**config.mk**
```make
export PLATFORM = ihp-sg13g2
export DESIGN_NAME = dpa_lane_align
export DESIGN_NICKNAME = d
export VERILOG_FILES = /design/src/rtl/dpa_lane_align.sv
export SDC_FILE = /design/constraint.sdc
export NUM_CORES = 1
export LEC_CHECK = 0
export BUFFER_PORTS_ARGS = -buffer_cell sg13g2_buf_2
export CAP_MARGIN = 0
export CORE_MARGIN = 24
export CORE_UTILIZATION = 59
export CTS_BUF_LIST = sg13g2_buf_8
export CTS_CLUSTER_SIZE = 4
export DETAILED_ROUTE_END_ITERATION = 12
export HOLD_SLACK_MARGIN = 0.02
export PLACE_DENSITY = 0.84
export SLEW_MARGIN = 20
export SYNTH_ARGS = -nofsm -noshare
export SYNTH_HDL_FRONTEND = slang
export SYNTH_SLANG_ARGS = --single-unit
```
**constraint.sdc**
```tcl
create_clock -name clk -period 3.06 [get_ports clk]
set_clock_uncertainty 0.15 [all_clocks]
set_input_delay 0.153 -clock clk [delete_from_list [all_inputs] [get_ports clk]]
set_output_delay 0.153 -clock clk [all_outputs]
set_load 0.1 [all_outputs]
```
**src/rtl/dpa_lane_align.sv**
```systemverilog
`default_nettype none
// ============================================================================
// Module   : dpa_lane_align
// Purpose  : Per-lane dynamic phase alignment for the RGMII receive path.
//            Sweeps every lane's IDELAY tap against a 1010 training pattern
//            and loads the centre of the longest passing window.
//            Optional macro DPA_RETRAIN_EN adds periodic self-recalibration.
// Revision : 1.0  initial release
// ============================================================================
module dpa_lane_align #(
    parameter int LANES          = 5,
    parameter int TAP_W          = 5,
    parameter int NTAPS          = 32,
    parameter int SETTLE_CYCLES  = 8,
    parameter int CHECK_CYCLES   = 64,
    parameter int MIN_EYE        = 4,
    parameter int RETRAIN_CYCLES = 125000000
) (
    input  logic                         clk,
    input  logic                         rst,
    input  logic                         start,
    input  logic [LANES-1:0]             rx_sample,
    output logic [LANES*TAP_W-1:0]       tap_out,
    output logic [LANES-1:0]             tap_load,
    output logic                         busy,
    output logic                         done,
    output logic [LANES-1:0]             lane_ok,
    output logic [LANES*(TAP_W+1)-1:0]   eye_width
);

    localparam int LANE_W  = (LANES > 1) ? $clog2(LANES) : 1;
    localparam int CNT_MAX = (SETTLE_CYCLES > CHECK_CYCLES) ? SETTLE_CYCLES : CHECK_CYCLES;
    localparam int CNT_W   = $clog2(CNT_MAX + 1);
    localparam int LEN_W   = TAP_W + 1;

    localparam logic [TAP_W-1:0]  LAST_TAP    = TAP_W'(NTAPS - 1);
    localparam logic [TAP_W-1:0]  MID_TAP     = TAP_W'(NTAPS / 2);
    localparam logic [LEN_W-1:0]  MIN_LEN     = LEN_W'(MIN_EYE);
    localparam logic [CNT_W-1:0]  SETTLE_LAST = CNT_W'(SETTLE_CYCLES - 1);
    localparam logic [CNT_W-1:0]  CHECK_LAST  = CNT_W'(CHECK_CYCLES);
    localparam logic [LANE_W-1:0] LAST_LANE   = LANE_W'(LANES - 1);

    typedef enum logic [2:0] {
        S_IDLE      = 3'd0,
        S_SET_TAP   = 3'd1,
        S_SETTLE    = 3'd2,
        S_CHECK     = 3'd3,
        S_EVAL      = 3'd4,
        S_CENTER    = 3'd5,
        S_NEXT_LANE = 3'd6,
        S_DONE      = 3'd7
    } state_t;

    state_t                       state_q, state_d;
    logic [LANE_W-1:0]            lane_q, lane_d;
    logic [TAP_W-1:0]             tap_q, tap_d;
    logic [CNT_W-1:0]             cnt_q, cnt_d;
    logic                         ref_q, ref_d;
    logic                         fail_q, fail_d;
    logic [LEN_W-1:0]             cur_len_q, cur_len_d;
    logic [TAP_W-1:0]             cur_start_q, cur_start_d;
    logic [LEN_W-1:0]             best_len_q, best_len_d;
    logic [TAP_W-1:0]             best_start_q, best_start_d;
    logic [LANES*TAP_W-1:0]       tap_out_q, tap_out_d;
    logic [LANES-1:0]             tap_load_q, tap_load_d;
    logic                         busy_q, busy_d;
    logic                         done_q, done_d;
    logic [LANES-1:0]             lane_ok_q, lane_ok_d;
    logic [LANES*LEN_W-1:0]       eye_width_q, eye_width_d;

    logic                         rx_bit;
    logic                         auto_start;
    logic                         go;
    logic                         center_ok;
    logic [TAP_W-1:0]             center_tap;

`ifdef DPA_RETRAIN_EN
    localparam int RT_W = $clog2(RETRAIN_CYCLES + 1);
    localparam logic [RT_W-1:0] RT_LAST = RT_W'(RETRAIN_CYCLES - 1);

    logic [RT_W-1:0] retrain_q, retrain_d;

    assign auto_start = (state_q == S_DONE) && (retrain_q == RT_LAST);

    // Counts only while idling in DONE; any restart clears it.
    always_comb begin
        retrain_d = '0;
        if (state_q == S_DONE && !start && !auto_start)
            retrain_d = retrain_q + 1'b1;
    end

    always_ff @(posedge clk or posedge rst) begin
        if (rst) retrain_q <= '0;
        else     retrain_q <= retrain_d;
    end
`else
    assign auto_start = 1'b0;
`endif

    assign go = start | auto_start;

    always_comb begin
        rx_bit = 1'b0;
        for (int i = 0; i < LANES; i++)
            if (lane_q == LANE_W'(i)) rx_bit = rx_sample[i];
    end

    always_comb begin
        center_ok  = (best_len_q >= MIN_LEN);
        center_tap = center_ok ? (best_start_q + TAP_W'(best_len_q >> 1)) : MID_TAP;
    end

    always_comb begin
        state_d      = state_q;
        lane_d       = lane_q;
        tap_d        = tap_q;
        cnt_d        = cnt_q;
        ref_d        = ref_q;
        fail_d       = fail_q;
        cur_len_d    = cur_len_q;
        cur_start_d  = cur_start_q;
        best_len_d   = best_len_q;
        best_start_d = best_start_q;
        tap_out_d    = tap_out_q;
        tap_load_d   = '0;
        busy_d       = busy_q;
        done_d       = done_q;
        lane_ok_d    = lane_ok_q;
        eye_width_d  = eye_width_q;

        case (state_q)
            S_IDLE, S_DONE: begin
                if (go) begin
                    state_d      = S_SET_TAP;
                    lane_d       = '0;
                    tap_d        = '0;
                    busy_d       = 1'b1;
                    done_d       = 1'b0;
                    lane_ok_d    = '0;
                    eye_width_d  = '0;
                    cur_len_d    = '0;
                    cur_start_d  = '0;
                    best_len_d   = '0;
                    best_start_d = '0;
                end
            end
            S_SET_TAP: begin
                for (int i = 0; i < LANES; i++) begin
                    if (lane_q == LANE_W'(i)) begin
                        tap_out_d[i*TAP_W +: TAP_W] = tap_q;
                        tap_load_d[i]               = 1'b1;
                    end
                end
                cnt_d   = '0;
                state_d = S_SETTLE;
            end
            S_SETTLE: begin
                if (cnt_q == SETTLE_LAST) begin
                    cnt_d   = '0;
                    state_d = S_CHECK;
                end else begin
                    cnt_d = cnt_q + 1'b1;
                end
            end
            S_CHECK: begin
                // Count 0 only captures the reference bit; counts 1..N compare.
                ref_d = rx_bit;
                if (cnt_q == '0)
                    fail_d = 1'b0;
                else if (rx_bit == ref_q)
                    fail_d = 1'b1;
                if (cnt_q == CHECK_LAST) state_d = S_EVAL;
                else                     cnt_d   = cnt_q + 1'b1;
            end
            S_EVAL: begin
                if (!fail_q) begin
                    cur_len_d = cur_len_q + 1'b1;
                    if (cur_len_q == '0) cur_start_d = tap_q;
                end else begin
                    cur_len_d = '0;
                end
                if (cur_len_d > best_len_q) begin
                    best_len_d   = cur_len_d;
                    best_start_d = cur_start_d;
                end
                if (tap_q == LAST_TAP) begin
                    state_d = S_CENTER;
                end else begin
                    tap_d   = tap_q + 1'b1;
                    state_d = S_SET_TAP;
                end
            end
            S_CENTER: begin
                for (int i = 0; i < LANES; i++) begin
                    if (lane_q == LANE_W'(i)) begin
                        tap_out_d[i*TAP_W +: TAP_W]   = center_tap;
                        tap_load_d[i]                 = 1'b1;
                        lane_ok_d[i]                  = center_ok;
                        eye_width_d[i*LEN_W +: LEN_W] = best_len_q;
                    end
                end
                state_d = S_NEXT_LANE;
            end
            S_NEXT_LANE: begin
                if (lane_q == LAST_LANE) begin
                    state_d = S_DONE;
                    busy_d  = 1'b0;
                    done_d  = 1'b1;
                end else begin
                    lane_d       = lane_q + 1'b1;
                    tap_d        = '0;
                    cur_len_d    = '0;
                    cur_start_d  = '0;
                    best_len_d   = '0;
                    best_start_d = '0;
                    state_d      = S_SET_TAP;
                end
            end
            default: state_d = S_IDLE;
        endcase
    end

    always_ff @(posedge clk or posedge rst) begin
        if (rst) begin
            state_q      <= S_IDLE;
            lane_q       <= '0;
            tap_q        <= '0;
            cnt_q        <= '0;
            ref_q        <= 1'b0;
            fail_q       <= 1'b0;
            cur_len_q    <= '0;
            cur_start_q  <= '0;
            best_len_q   <= '0;
            best_start_q <= '0;
            tap_out_q    <= '0;
            tap_load_q   <= '0;
            busy_q       <= 1'b0;
            done_q       <= 1'b0;
            lane_ok_q    <= '0;
            eye_width_q  <= '0;
        end else begin
            state_q      <= state_d;
            lane_q       <= lane_d;
            tap_q        <= tap_d;
            cnt_q        <= cnt_d;
            ref_q        <= ref_d;
            fail_q       <= fail_d;
            cur_len_q    <= cur_len_d;
            cur_start_q  <= cur_start_d;
            best_len_q   <= best_len_d;
            best_start_q <= best_start_d;
            tap_out_q    <= tap_out_d;
            tap_load_q   <= tap_load_d;
            busy_q       <= busy_d;
            done_q       <= done_d;
            lane_ok_q    <= lane_ok_d;
            eye_width_q  <= eye_width_d;
        end
    end

    assign tap_out   = tap_out_q;
    assign tap_load  = tap_load_q;
    assign busy      = busy_q;
    assign done      = done_q;
    assign lane_ok   = lane_ok_q;
    assign eye_width = eye_width_q;

endmodule
`default_nettype wire

```
Yosys cells after proc, flatten, opt, wreduce, memory -nomap -nowiden
Cells that the tools add are included.
{"block": "word_totals", "register_bits": 109, "latch_bits": 0, "ram_bits": 0, "rom_bits": 0, "input_bits": 8, "out_inout_bits": 67, "wordCells": 170, "memories": 0}
{"block": "op_classes", "n_addsub": 5, "multipliers": 0, "n_div": 0, "magnitude_cmp": 2, "n_eq_ne": 33, "shift": 0, "n_mux": 72, "bitwise_logic": 0, "n_reduce_logical": 30}
{"cell": "5-bit two-way mux", "n": 18}
{"cell": "6-bit two-way mux", "n": 10}
{"cell": "30-bit one-hot mux with 2 select lines", "n": 1}
{"cell": "25-bit one-hot mux with 2 select lines", "n": 1}
{"cell": "5-bit one-hot mux with 3 select lines", "n": 3}
{"cell": "3-bit AND reduction", "n": 14}
{"cell": "2-bit inequality test, second input constant", "n": 18}
{"cell": "6-bit one-hot mux with 3 select lines", "n": 2}
{"cell": "30-bit two-way mux", "n": 1}
{"cell": "1-bit two-way mux", "n": 21}
{"cell": "3-bit two-way mux", "n": 7}
{"cell": "3-bit one-hot mux with 7 select lines", "n": 1}
{"cell": "7-bit one-hot mux with 3 select lines", "n": 1}
{"cell": "3-bit equality test, second input constant", "n": 5}
{"cell": "7-bit two-way mux", "n": 2}
{"cell": "3-bit by 2-bit equality test with 1-bit output, second input constant", "n": 4}
{"cell": "5-bit one-hot mux with 2 select lines", "n": 1}
{"cell": "4-bit AND reduction", "n": 2}
{"cell": "2-bit nonzero test", "n": 4}
{"cell": "7-bit by 1-bit adder with 7-bit output, second input constant", "n": 1}
{"cell": "7-bit by 3-bit equality test with 1-bit output, second input constant", "n": 1}
{"cell": "7-bit equality test, second input constant", "n": 1}
{"cell": "7-bit logical NOT", "n": 1}
{"cell": "6-bit by 1-bit adder with 6-bit output, second input constant", "n": 1}
{"cell": "15 further kinds", "n": 21}

Logic depth before layout (Yosys ltp)
Gate-level depths: netlist (run 1).
{"block": "logic_depth", "word_depth": 9, "mapped_depth": 9}

Worst setup path after synthesis (run 1)
No wires, ideal clock.
{"block": "synth_timing", "path_type": "reg-to-reg", "from": "reg cur_len_q[1]", "to": "reg best_len_q[3]", "t_arrival_ns": 1.295, "required_time_ns": 2.788, "slack_ns": 1.493, "stages_incl_launch_ff": 10, "synth_period_minus_slack_ns": 1.567, "path_cell_list": "dfrbpq_1 > buf_8 > and4_1 > buf_8 > nand3b_1 > a21oi_2 > nor4_1 > a221oi_1 > buf_8 > mux2_1"}
{"block": "synth_between", "elab_chain_cells": 6, "word_cells_on_any_way": 8}
{"element": "from (decl)", "line_no": "60", "text": "logic [LEN_W-1:0] cur_len_q, cur_len_d;"}
{"element": "from (signal assigned)", "line_no": "248", "text": "cur_len_q <= cur_len_d;"}
{"element": "6-bit by 1-bit adder with 6-bit output *", "line_no": "177", "text": "cur_len_d = cur_len_q + 1'b1;"}
{"element": "6-bit two-way mux *", "line_no": "176", "text": "if (!fail_q) begin"}
{"element": "6-bit two-way mux *", "line_no": "131", "text": "case (state_q)"}
{"element": "6-bit > comparator", "line_no": "182", "text": "if (cur_len_d > best_len_q) begin"}
{"element": "2-bit inequality test (no source line)"}
{"element": "4-bit AND reduction (no source line)"}
{"element": "to (signal assigned)", "line_no": "250", "text": "best_len_q <= best_len_d;"}
{"element": "to (decl)", "line_no": "62", "text": "logic [LEN_W-1:0] best_len_q, best_len_d;"}
Mark *: on every way between the ends. The rest lies on a longest branch, timed or not. The select of a mux whose other input is x is not followed.
A chain may end at the register's enable or synchronous reset.

Final worst setup path (run 1)
Ends and elaborated chain as after synthesis.

==> reports/results.txt, run 1 <==
Root buffer cell = buf_8
CP required = 3.02 ns
Residual DRC count = 0
Multi-input logic area = 0.00403 mm2
Place WS = 1.09 ns
Vias = 4290
Final design utilization = 0.675
Worst reg2reg path depth = 8
Setup violators final = 0
Iter 0 DRT Violations = 304
Core box area = 0.0161 mm2
Count of different cell masters after synthesis = 33
Setup bufs post-CTS = 0
Routed wire length = 17700 um
Initial antenna violation count = 0
Design Power = 2670 uW
Num CTS Buffers = 17
Antenna violation net count after detailed routing = 0
Largest net degree at the start of global routing = 17
Critical Path Start Type = flop
Hold Vio Cnt, Final = 0
Placer Congestion = 0.545
RSZ-0062 raised after global routing = false
Cells after synthesis = 554
TritonRoute pass-1 iters = 4
Top cells by area, synth = dfrbpq_1 (54%), a21o_1 (5.7%), mux2_1 (5.2%), and2_1 (4.9%), nor2_1 (4.0%)
Min Tclk post-route = 1.99 ns
Synth cell count leaders = dfrbpq_1 (109), nor2_1 (54), and2_1 (53)
Initial core utilization = 0.611
Avg Inst Size Synth = 17.8 um2
Fin crit share = 0.651
Max-slew violations = 0
Fmax achieved = 502 MHz
Critical path fanouts, max = 7
Clk slew on worst S/H paths = 0.03 ns
WHS Path Cells = 3
Area leader, netlist = dfrbpq_1
Synth warn = 1
Least-Margin Pin Slew = 0.493 ns
Std-Cell Rows = 33
Clock buffer depth = 2
Max-fanout violation count = 1
Status = finished with violations
Max-cap violations = 0
Post-synthesis cell area = 0.00984 mm2
Post-CTS Resized = 0
Worst Setup End Kind = flop
Vias in the first global route = 4221
Die X-Extent = 177 um
CP max stage delay = 0.34 ns
CP Cell Sequence = buf_1 > and4_1 > nand3b_1 > a21oi_2 > nor4_1 > a221oi_1 > buf_1 > mux2_1
DIE AREA = 0.0314 mm2
Vias per inst = 6.57
GR Util All Layers = 0.0766
CTS tree = done
Leakage = 0.399 uW
Post-synth top flop = dfrbpq_1
IO Pins = 75
CP Class = reg2reg
First-pass GRT wire length = 27800 um
Sequential area share after synthesis = 0.543
Net Count, Synth = 562
Hold_buf cts = 0
Clk sinks = 109
Area share of the largest cell type after synthesis = 0.543
Number of H-tree levels = 4
Diode count = 0
Setup_tns = 0 ns
PortBufs = 74
Tap Cells = 0
Hold crit path type = in2reg
Power per cell area = 245 mW/mm2
Slowest-stage cell, CP = a221oi_1
Filler cells = 724
Crit path DAT = 1.95 ns
Most used standard cell by instance count after synthesis = dfrbpq_1
GR Overflow Total = 0
PnR worst setup slack = 1.07 ns
Latest clock arrival within the worst-skew pair = 0.23 ns
Max_slew headroom = 0.803
VDD IR max = 0.00204 V
Failing checks = fanout limit
Die H = 177 um
WL/cell = 27.1 um
CP dominant cell by count = buf_1
Area grow syn2layout = 10.5%
FF+latch count, synth = 109
Share of layout cells above drive strength 1 = 0.150
Hold WS = 0.0779 ns
Post-detail-place hpwl = 13800 um
Reg area = 0.00534 mm2
Final nets = 660
final cells by class:
cell class	count	area share
clock buffer	17	0.0369
timing repair buffer	119	0.0918
sequential	109	0.491
multi-input combinational	389	0.371
clock inverter	3	0.00150
inverter	16	0.00801
per-stage QoR:
stage,instance area [um2],std cells
2_1_floorplan,9840,554
3_3_place_gp,10500,633
3_5_place_dp,10500,633
4_1_cts,10900,653
5_1_grt,10900,653
6_report,10900,653
sequential cells by signal, indices dropped and copies added, names as in the netlist, 5 cells and up:
| signal | flops |
|---|---|
| cnt_q | 7 |
| best_start_q | 5 |
| best_len_q | 6 |
| tap_out | 25 |
| tap_q | 5 |
| lane_ok | 5 |
| tap_load | 5 |
| cur_start_q | 5 |
| eye_width | 30 |
| cur_len_q | 6 |
cell families (layout without fill, tap and decap cells):
group                     count (synthesis)  after routing  share of synthesized area
AOI/OAI and AO/OA                       140            140                      0.154
xor gates and xnor gates                 15             15                     0.0221
buffers and inverters                    56            155                     0.0472
DFF                                     109            109                      0.543
muxes                                    28             28                     0.0516
and+or+nand+nor                         206            206                      0.182
cell usage in the layout (no fill, tap or decap), types with 2 or more instances in the layout:
master      n
nor2b_1     8
a22oi_1     9
o21ai_1    41
buf_8      17
xor2_1      8
and4_1      2
xnor2_1     7
nand2b_1   14
a221oi_1   12
nor4_1      6
nand3b_1    2
nor3_2      3
a21oi_1    33
mux2_1     28
nor2_1     54
buf_1      45
or2_1       6
and2_1     53
nand2_1    31
inv_1      19
a21o_1     44
dfrbpq_1  109
nor3_1     15
nand3_1     6
buf_2      74
critical path: cells and delay by family, from the launching register on:
kind            cells  cell delay [ns]
simple gates        3             0.48
compound gates      2             0.45
buf+inv             2             0.40
mux                 1             0.20
flops               1             0.19
where the power goes:
group	switching (uW)	internal, uW
clock	330	408
combinational	21.1	6.76
sequential	0	1900
total	351	2320
worst paths after layout:
kind / slack, ns / start / end
worst max-delay path: 1.07 / cur_len_q[1]$_DFFE_PP0P_ / best_len_q[3]$_DFFE_PP0P_
worst min-delay path: 0.08 / start / state_q[1]$_DFFE_PP0P_
worst max register to register: 1.07 / cur_len_q[1]$_DFFE_PP0P_ / best_len_q[3]$_DFFE_PP0P_
worst min register to register: 0.14 / tap_out[21]$_DFFE_PP0P_ / tap_out[21]$_DFFE_PP0P_
max in group asynchronous: 1.80 / rst / tap_out[7]$_DFFE_PP0P_
min in group asynchronous: 0.10 / rst / cur_start_q[2]$_DFFE_PP0P_
routing by layer:
| metal | track usage | routed length, um | up-vias |
|---|---|---|---|
| Metal5 | 0 | 28 | - |
| Metal4 | 0 | 694 | 2 |
| Metal3 | 0.116 | 7680 | 129 |
| Metal2 | 0.201 | 9310 | 1978 |
| Metal1 | - | - | 2181 |
No activity file was read; power rests on OpenSTA's default activity.
==> run 2, diff against run 1 <==
--- a/config.mk
+++ b/config.mk
@@ -8,12 +8,12 @@
 export BUFFER_PORTS_ARGS = -buffer_cell sg13g2_buf_2
 export CAP_MARGIN = 0
 export CORE_MARGIN = 24
-export CORE_UTILIZATION = 59
+export CORE_UTILIZATION = 53
 export CTS_BUF_LIST = sg13g2_buf_8
 export CTS_CLUSTER_SIZE = 4
 export DETAILED_ROUTE_END_ITERATION = 12
 export HOLD_SLACK_MARGIN = 0.02
-export PLACE_DENSITY = 0.84
+export PLACE_DENSITY = 0.79
 export SLEW_MARGIN = 20
 export SYNTH_ARGS = -nofsm -noshare
 export SYNTH_HDL_FRONTEND = slang
==> constraint.sdc (replaced) <==
create_clock -name clk -period 1.65 [get_ports clk]
set_clock_uncertainty 0.15 [all_clocks]
set_input_delay 0.0825 -clock clk [delete_from_list [all_inputs] [get_ports clk]]
set_output_delay 0.0825 -clock clk [all_outputs]
set_load 0.1 [all_outputs]
==> run 2 against run 1 <==
The run still ends with fanout limit unresolved. Core utilization is 5.6 points lower. Final cell count is 4.0% higher. Clock-buffer cell count stayed put. Register-to-register slack worse by 1.0 ns. Global-route usage hardly changed. Combinational power is 110% higher.
==> reports/results.txt, run 2 (synthesis gave the netlist of run 1 again) <==
WHS Path Cells = 4 (was 3)
R2R setup slack = 0.07 ns (was 1.07 ns)
Placed inst area = 0.0106 mm2 (was 0.0105 mm2)
Most frequent cells in the layout = dfrbpq_1 (108), buf_2 (89), buf_1 (55), nor2_1 (53), and2_1 (53) (was dfrbpq_1 (109), buf_2 (74), nor2_1 (54), and2_1 (53), buf_1 (45))
GR Util All Layers = 0.0767 (was 0.0766)
Worst Setup End Kind = flop (unchanged)
Final nets = 686 (was 660)
Std-Cell Rows = 35 (was 33)
Area grow syn2layout = 13.0% (was 10.5%)
Initial core utilization = 0.547 (was 0.611)
Routed wire length = 19100 um (was 17700 um)
Post-detail-place hpwl = 14800 um (was 13800 um)
GR Overflow Total = 0 (unchanged)
Max_slew headroom = 0.882 (was 0.803)
Bufs and invs on worst path = 2 (unchanged)
Number of H-tree levels = 4 (unchanged)
IO Pins = 75 (unchanged)
Cell family with most CP delay = compound AO/OA/AOI/OAI gates (was simple AND/OR/NAND/NOR gates)
Failing checks = fanout limit (unchanged)
Clock buffer depth = 2 (unchanged)
Fmax achieved = 634 MHz (was 502 MHz)
Hold Path Origin = rx_sample[2] (was start)
Iter 0 DRT Violations = 234 (was 304)
CP required = 1.61 ns (was 3.02 ns)
Root buffer cell = buf_8 (unchanged)
Hold crit path type = in2reg (unchanged)
Max-cap violations = 0 (unchanged)
Placer Congestion = 0.561 (was 0.545)
Leakage = 0.496 uW (was 0.399 uW)
Power per cell area = 447 mW/mm2 (was 245 mW/mm2)
VDD IR max = 0.00417 V (was 0.00204 V)
Fin crit share = 0.956 (was 0.651)
Worst r2r src = cur_len_q[0]$_DFFE_PP0P_ (was cur_len_q[1]$_DFFE_PP0P_)
Critical Path Start Type = flop (unchanged)
Max-slew violations = 0 (unchanged)
WL/cell = 28.2 um (was 27.1 um)
CP max stage delay = 0.21 ns (was 0.34 ns)
RR Endpoint = best_len_q[4]$_DFFE_PP0P_ (was best_len_q[3]$_DFFE_PP0P_)
TritonRoute pass-1 iters = 5 (was 4)
Antenna violation net count after detailed routing = 0 (unchanged)
Slowest-stage cell, CP = dfrbpq_1 (was a221oi_1)
Clk slew on worst S/H paths = 0.03 ns (about the same)
Vias in the first global route = 4512 (was 4221)
Hold Path End = ref_q$_DFFE_PP0P_ (was state_q[1]$_DFFE_PP0P_)
Tap Cells = 0 (unchanged)
Min Tclk post-route = 1.58 ns (was 1.99 ns)
Crit path DAT = 1.54 ns (was 1.95 ns)
DIE AREA = 0.0339 mm2 (was 0.0314 mm2)
Hold WS = 0.0822 ns (was 0.0779 ns)
Final instance area = 0.0111 mm2 (was 0.0109 mm2)
Die X-Extent = 184 um (was 177 um)
Setup violators final = 0 (unchanged)
Hold Vio Cnt, Final = 0 (unchanged)
Critical path fanouts, max = 5 (was 7)
Largest register FFs = 30 (unchanged)
CP Class = reg2reg (unchanged)
Latest clock arrival within the worst-skew pair = 0.23 ns (about the same)
Status = finished with violations (unchanged)
First-pass GRT wire length = 30200 um (was 27800 um)
Worst reg2reg path depth = 8 (unchanged)
Largest net degree at the start of global routing = 17 (unchanged)
Commonest non-fill, non-tap cell in the layout = dfrbpq_1 (unchanged)
Die H = 184 um (was 177 um)
CP Cell Sequence = buf_2 > nand3_1 > xor2_1 > o21ai_1 > o21ai_1 > a221oi_1 > buf_2 > mux2_1 (was buf_1 > and4_1 > nand3b_1 > a21oi_2 > nor4_1 > a221oi_1 > buf_1 > mux2_1)
Max-fanout violation count = 1 (unchanged)
RSZ-0062 raised after global routing = true (was false)
Share of layout cells above drive strength 1 = 0.174 (was 0.150)
Vias per inst = 6.57 (about the same)
Clk sinks = 109 (unchanged)
Residual DRC count = 0 (unchanged)
Diode count = 0 (unchanged)
Vias = 4459 (was 4290)
Initial antenna violation count = 0 (unchanged)
Least-Margin Pin Slew = 0.296 ns (was 0.493 ns)
CTS tree = done (unchanged)
PortBufs = 74 (unchanged)
Num CTS Buffers = 17 (unchanged)
Core box area = 0.0180 mm2 (was 0.0161 mm2)
-- run 2: changes by cell type in the layout (fill, tap and decap cells not counted), sizes merged --
cell / previous run / this run
dlygate4sd3: 0 / 1
buf: 136 / 161
-- run 2: per-stage QoR --
| stage | utilization | total power, uW | setup slack (ns) | instances | setup TNS (ns) |
|---|---|---|---|---|---|
| after CTS | 0.616 | 4990 | 0.00655 | 675 | 0 |
| after floorplan | - | 3600 | 0.0828 | 554 | 0 |
| after detailed placement | 0.591 | 3620 | -0.0357 | 654 | -0.283 |
| after global placement | 0.591 | 3620 | 0.0127 | 654 | 0 |
| after global routing | 0.619 | 5090 | -0.0557 | 679 | -0.472 |
| final | 0.619 | 4970 | 0.0725 | 679 | 0 |
-- run 2: what timing repair did --
action	4_1_cts	5_1_grt
endpoints found under the hold margin	2	0
gates resized for setup	3	7
setup buffers	0	4
hold buffers	1	0
setup endpoints to repair	10	47
pin swaps	0	6
-- run 2: worst register-to-register path: cells and delay by family (launching register included) --
family	cells	stage delay [ns]
flops	1	0.21
compound gates	3	0.40
buf+inv	2	0.29
mux	1	0.17
xor+xnor	1	0.14
simple gates	1	0.10
-- run 2: power by group --
group / switching, uW / internal, uW
Combinational: 42.5 / 15.5
Sequential: 0 / 3530
Clock: 627 / 757
-- run 2: worst max path at each step --
stage,start,endpoint,depth (start not counted)
CTS,cur_len_q[1]$_DFFE_PP0P_,best_start_q[2]$_DFFE_PP0P_,7
finish,cur_len_q[0]$_DFFE_PP0P_,best_len_q[4]$_DFFE_PP0P_,8
floorplan,cur_len_q[1]$_DFFE_PP0P_,best_len_q[3]$_DFFE_PP0P_,9
global placement,cur_len_q[1]$_DFFE_PP0P_,best_start_q[3]$_DFFE_PP0P_,7
global route,state_q[0]$_DFFE_PP0P_,tap_out[8]$_DFFE_PP0P_,8
detailed placement,cur_len_q[1]$_DFFE_PP0P_,best_start_q[2]$_DFFE_PP0P_,7
-- run 2: routing by layer --
metal / vias to the layer above / wire (um) / GRT usage
Metal2: 2095 / 10200 / 0.196
Metal4: 3 / 654 / 0.00186
Metal1: 2238 / - / -
Metal3: 123 / 8300 / 0.118
Metal5: - / 26 / 0
-- run 2: final cells by class --
cell class                 instances  area [um2]
timing repair buffer             145        1220
fill                             901        6850
multi-input combinational        389        4050
clock inverter                     3        16.3
inverter                          16        88.9
clock buffer                      17         401
sequential                       109        5340
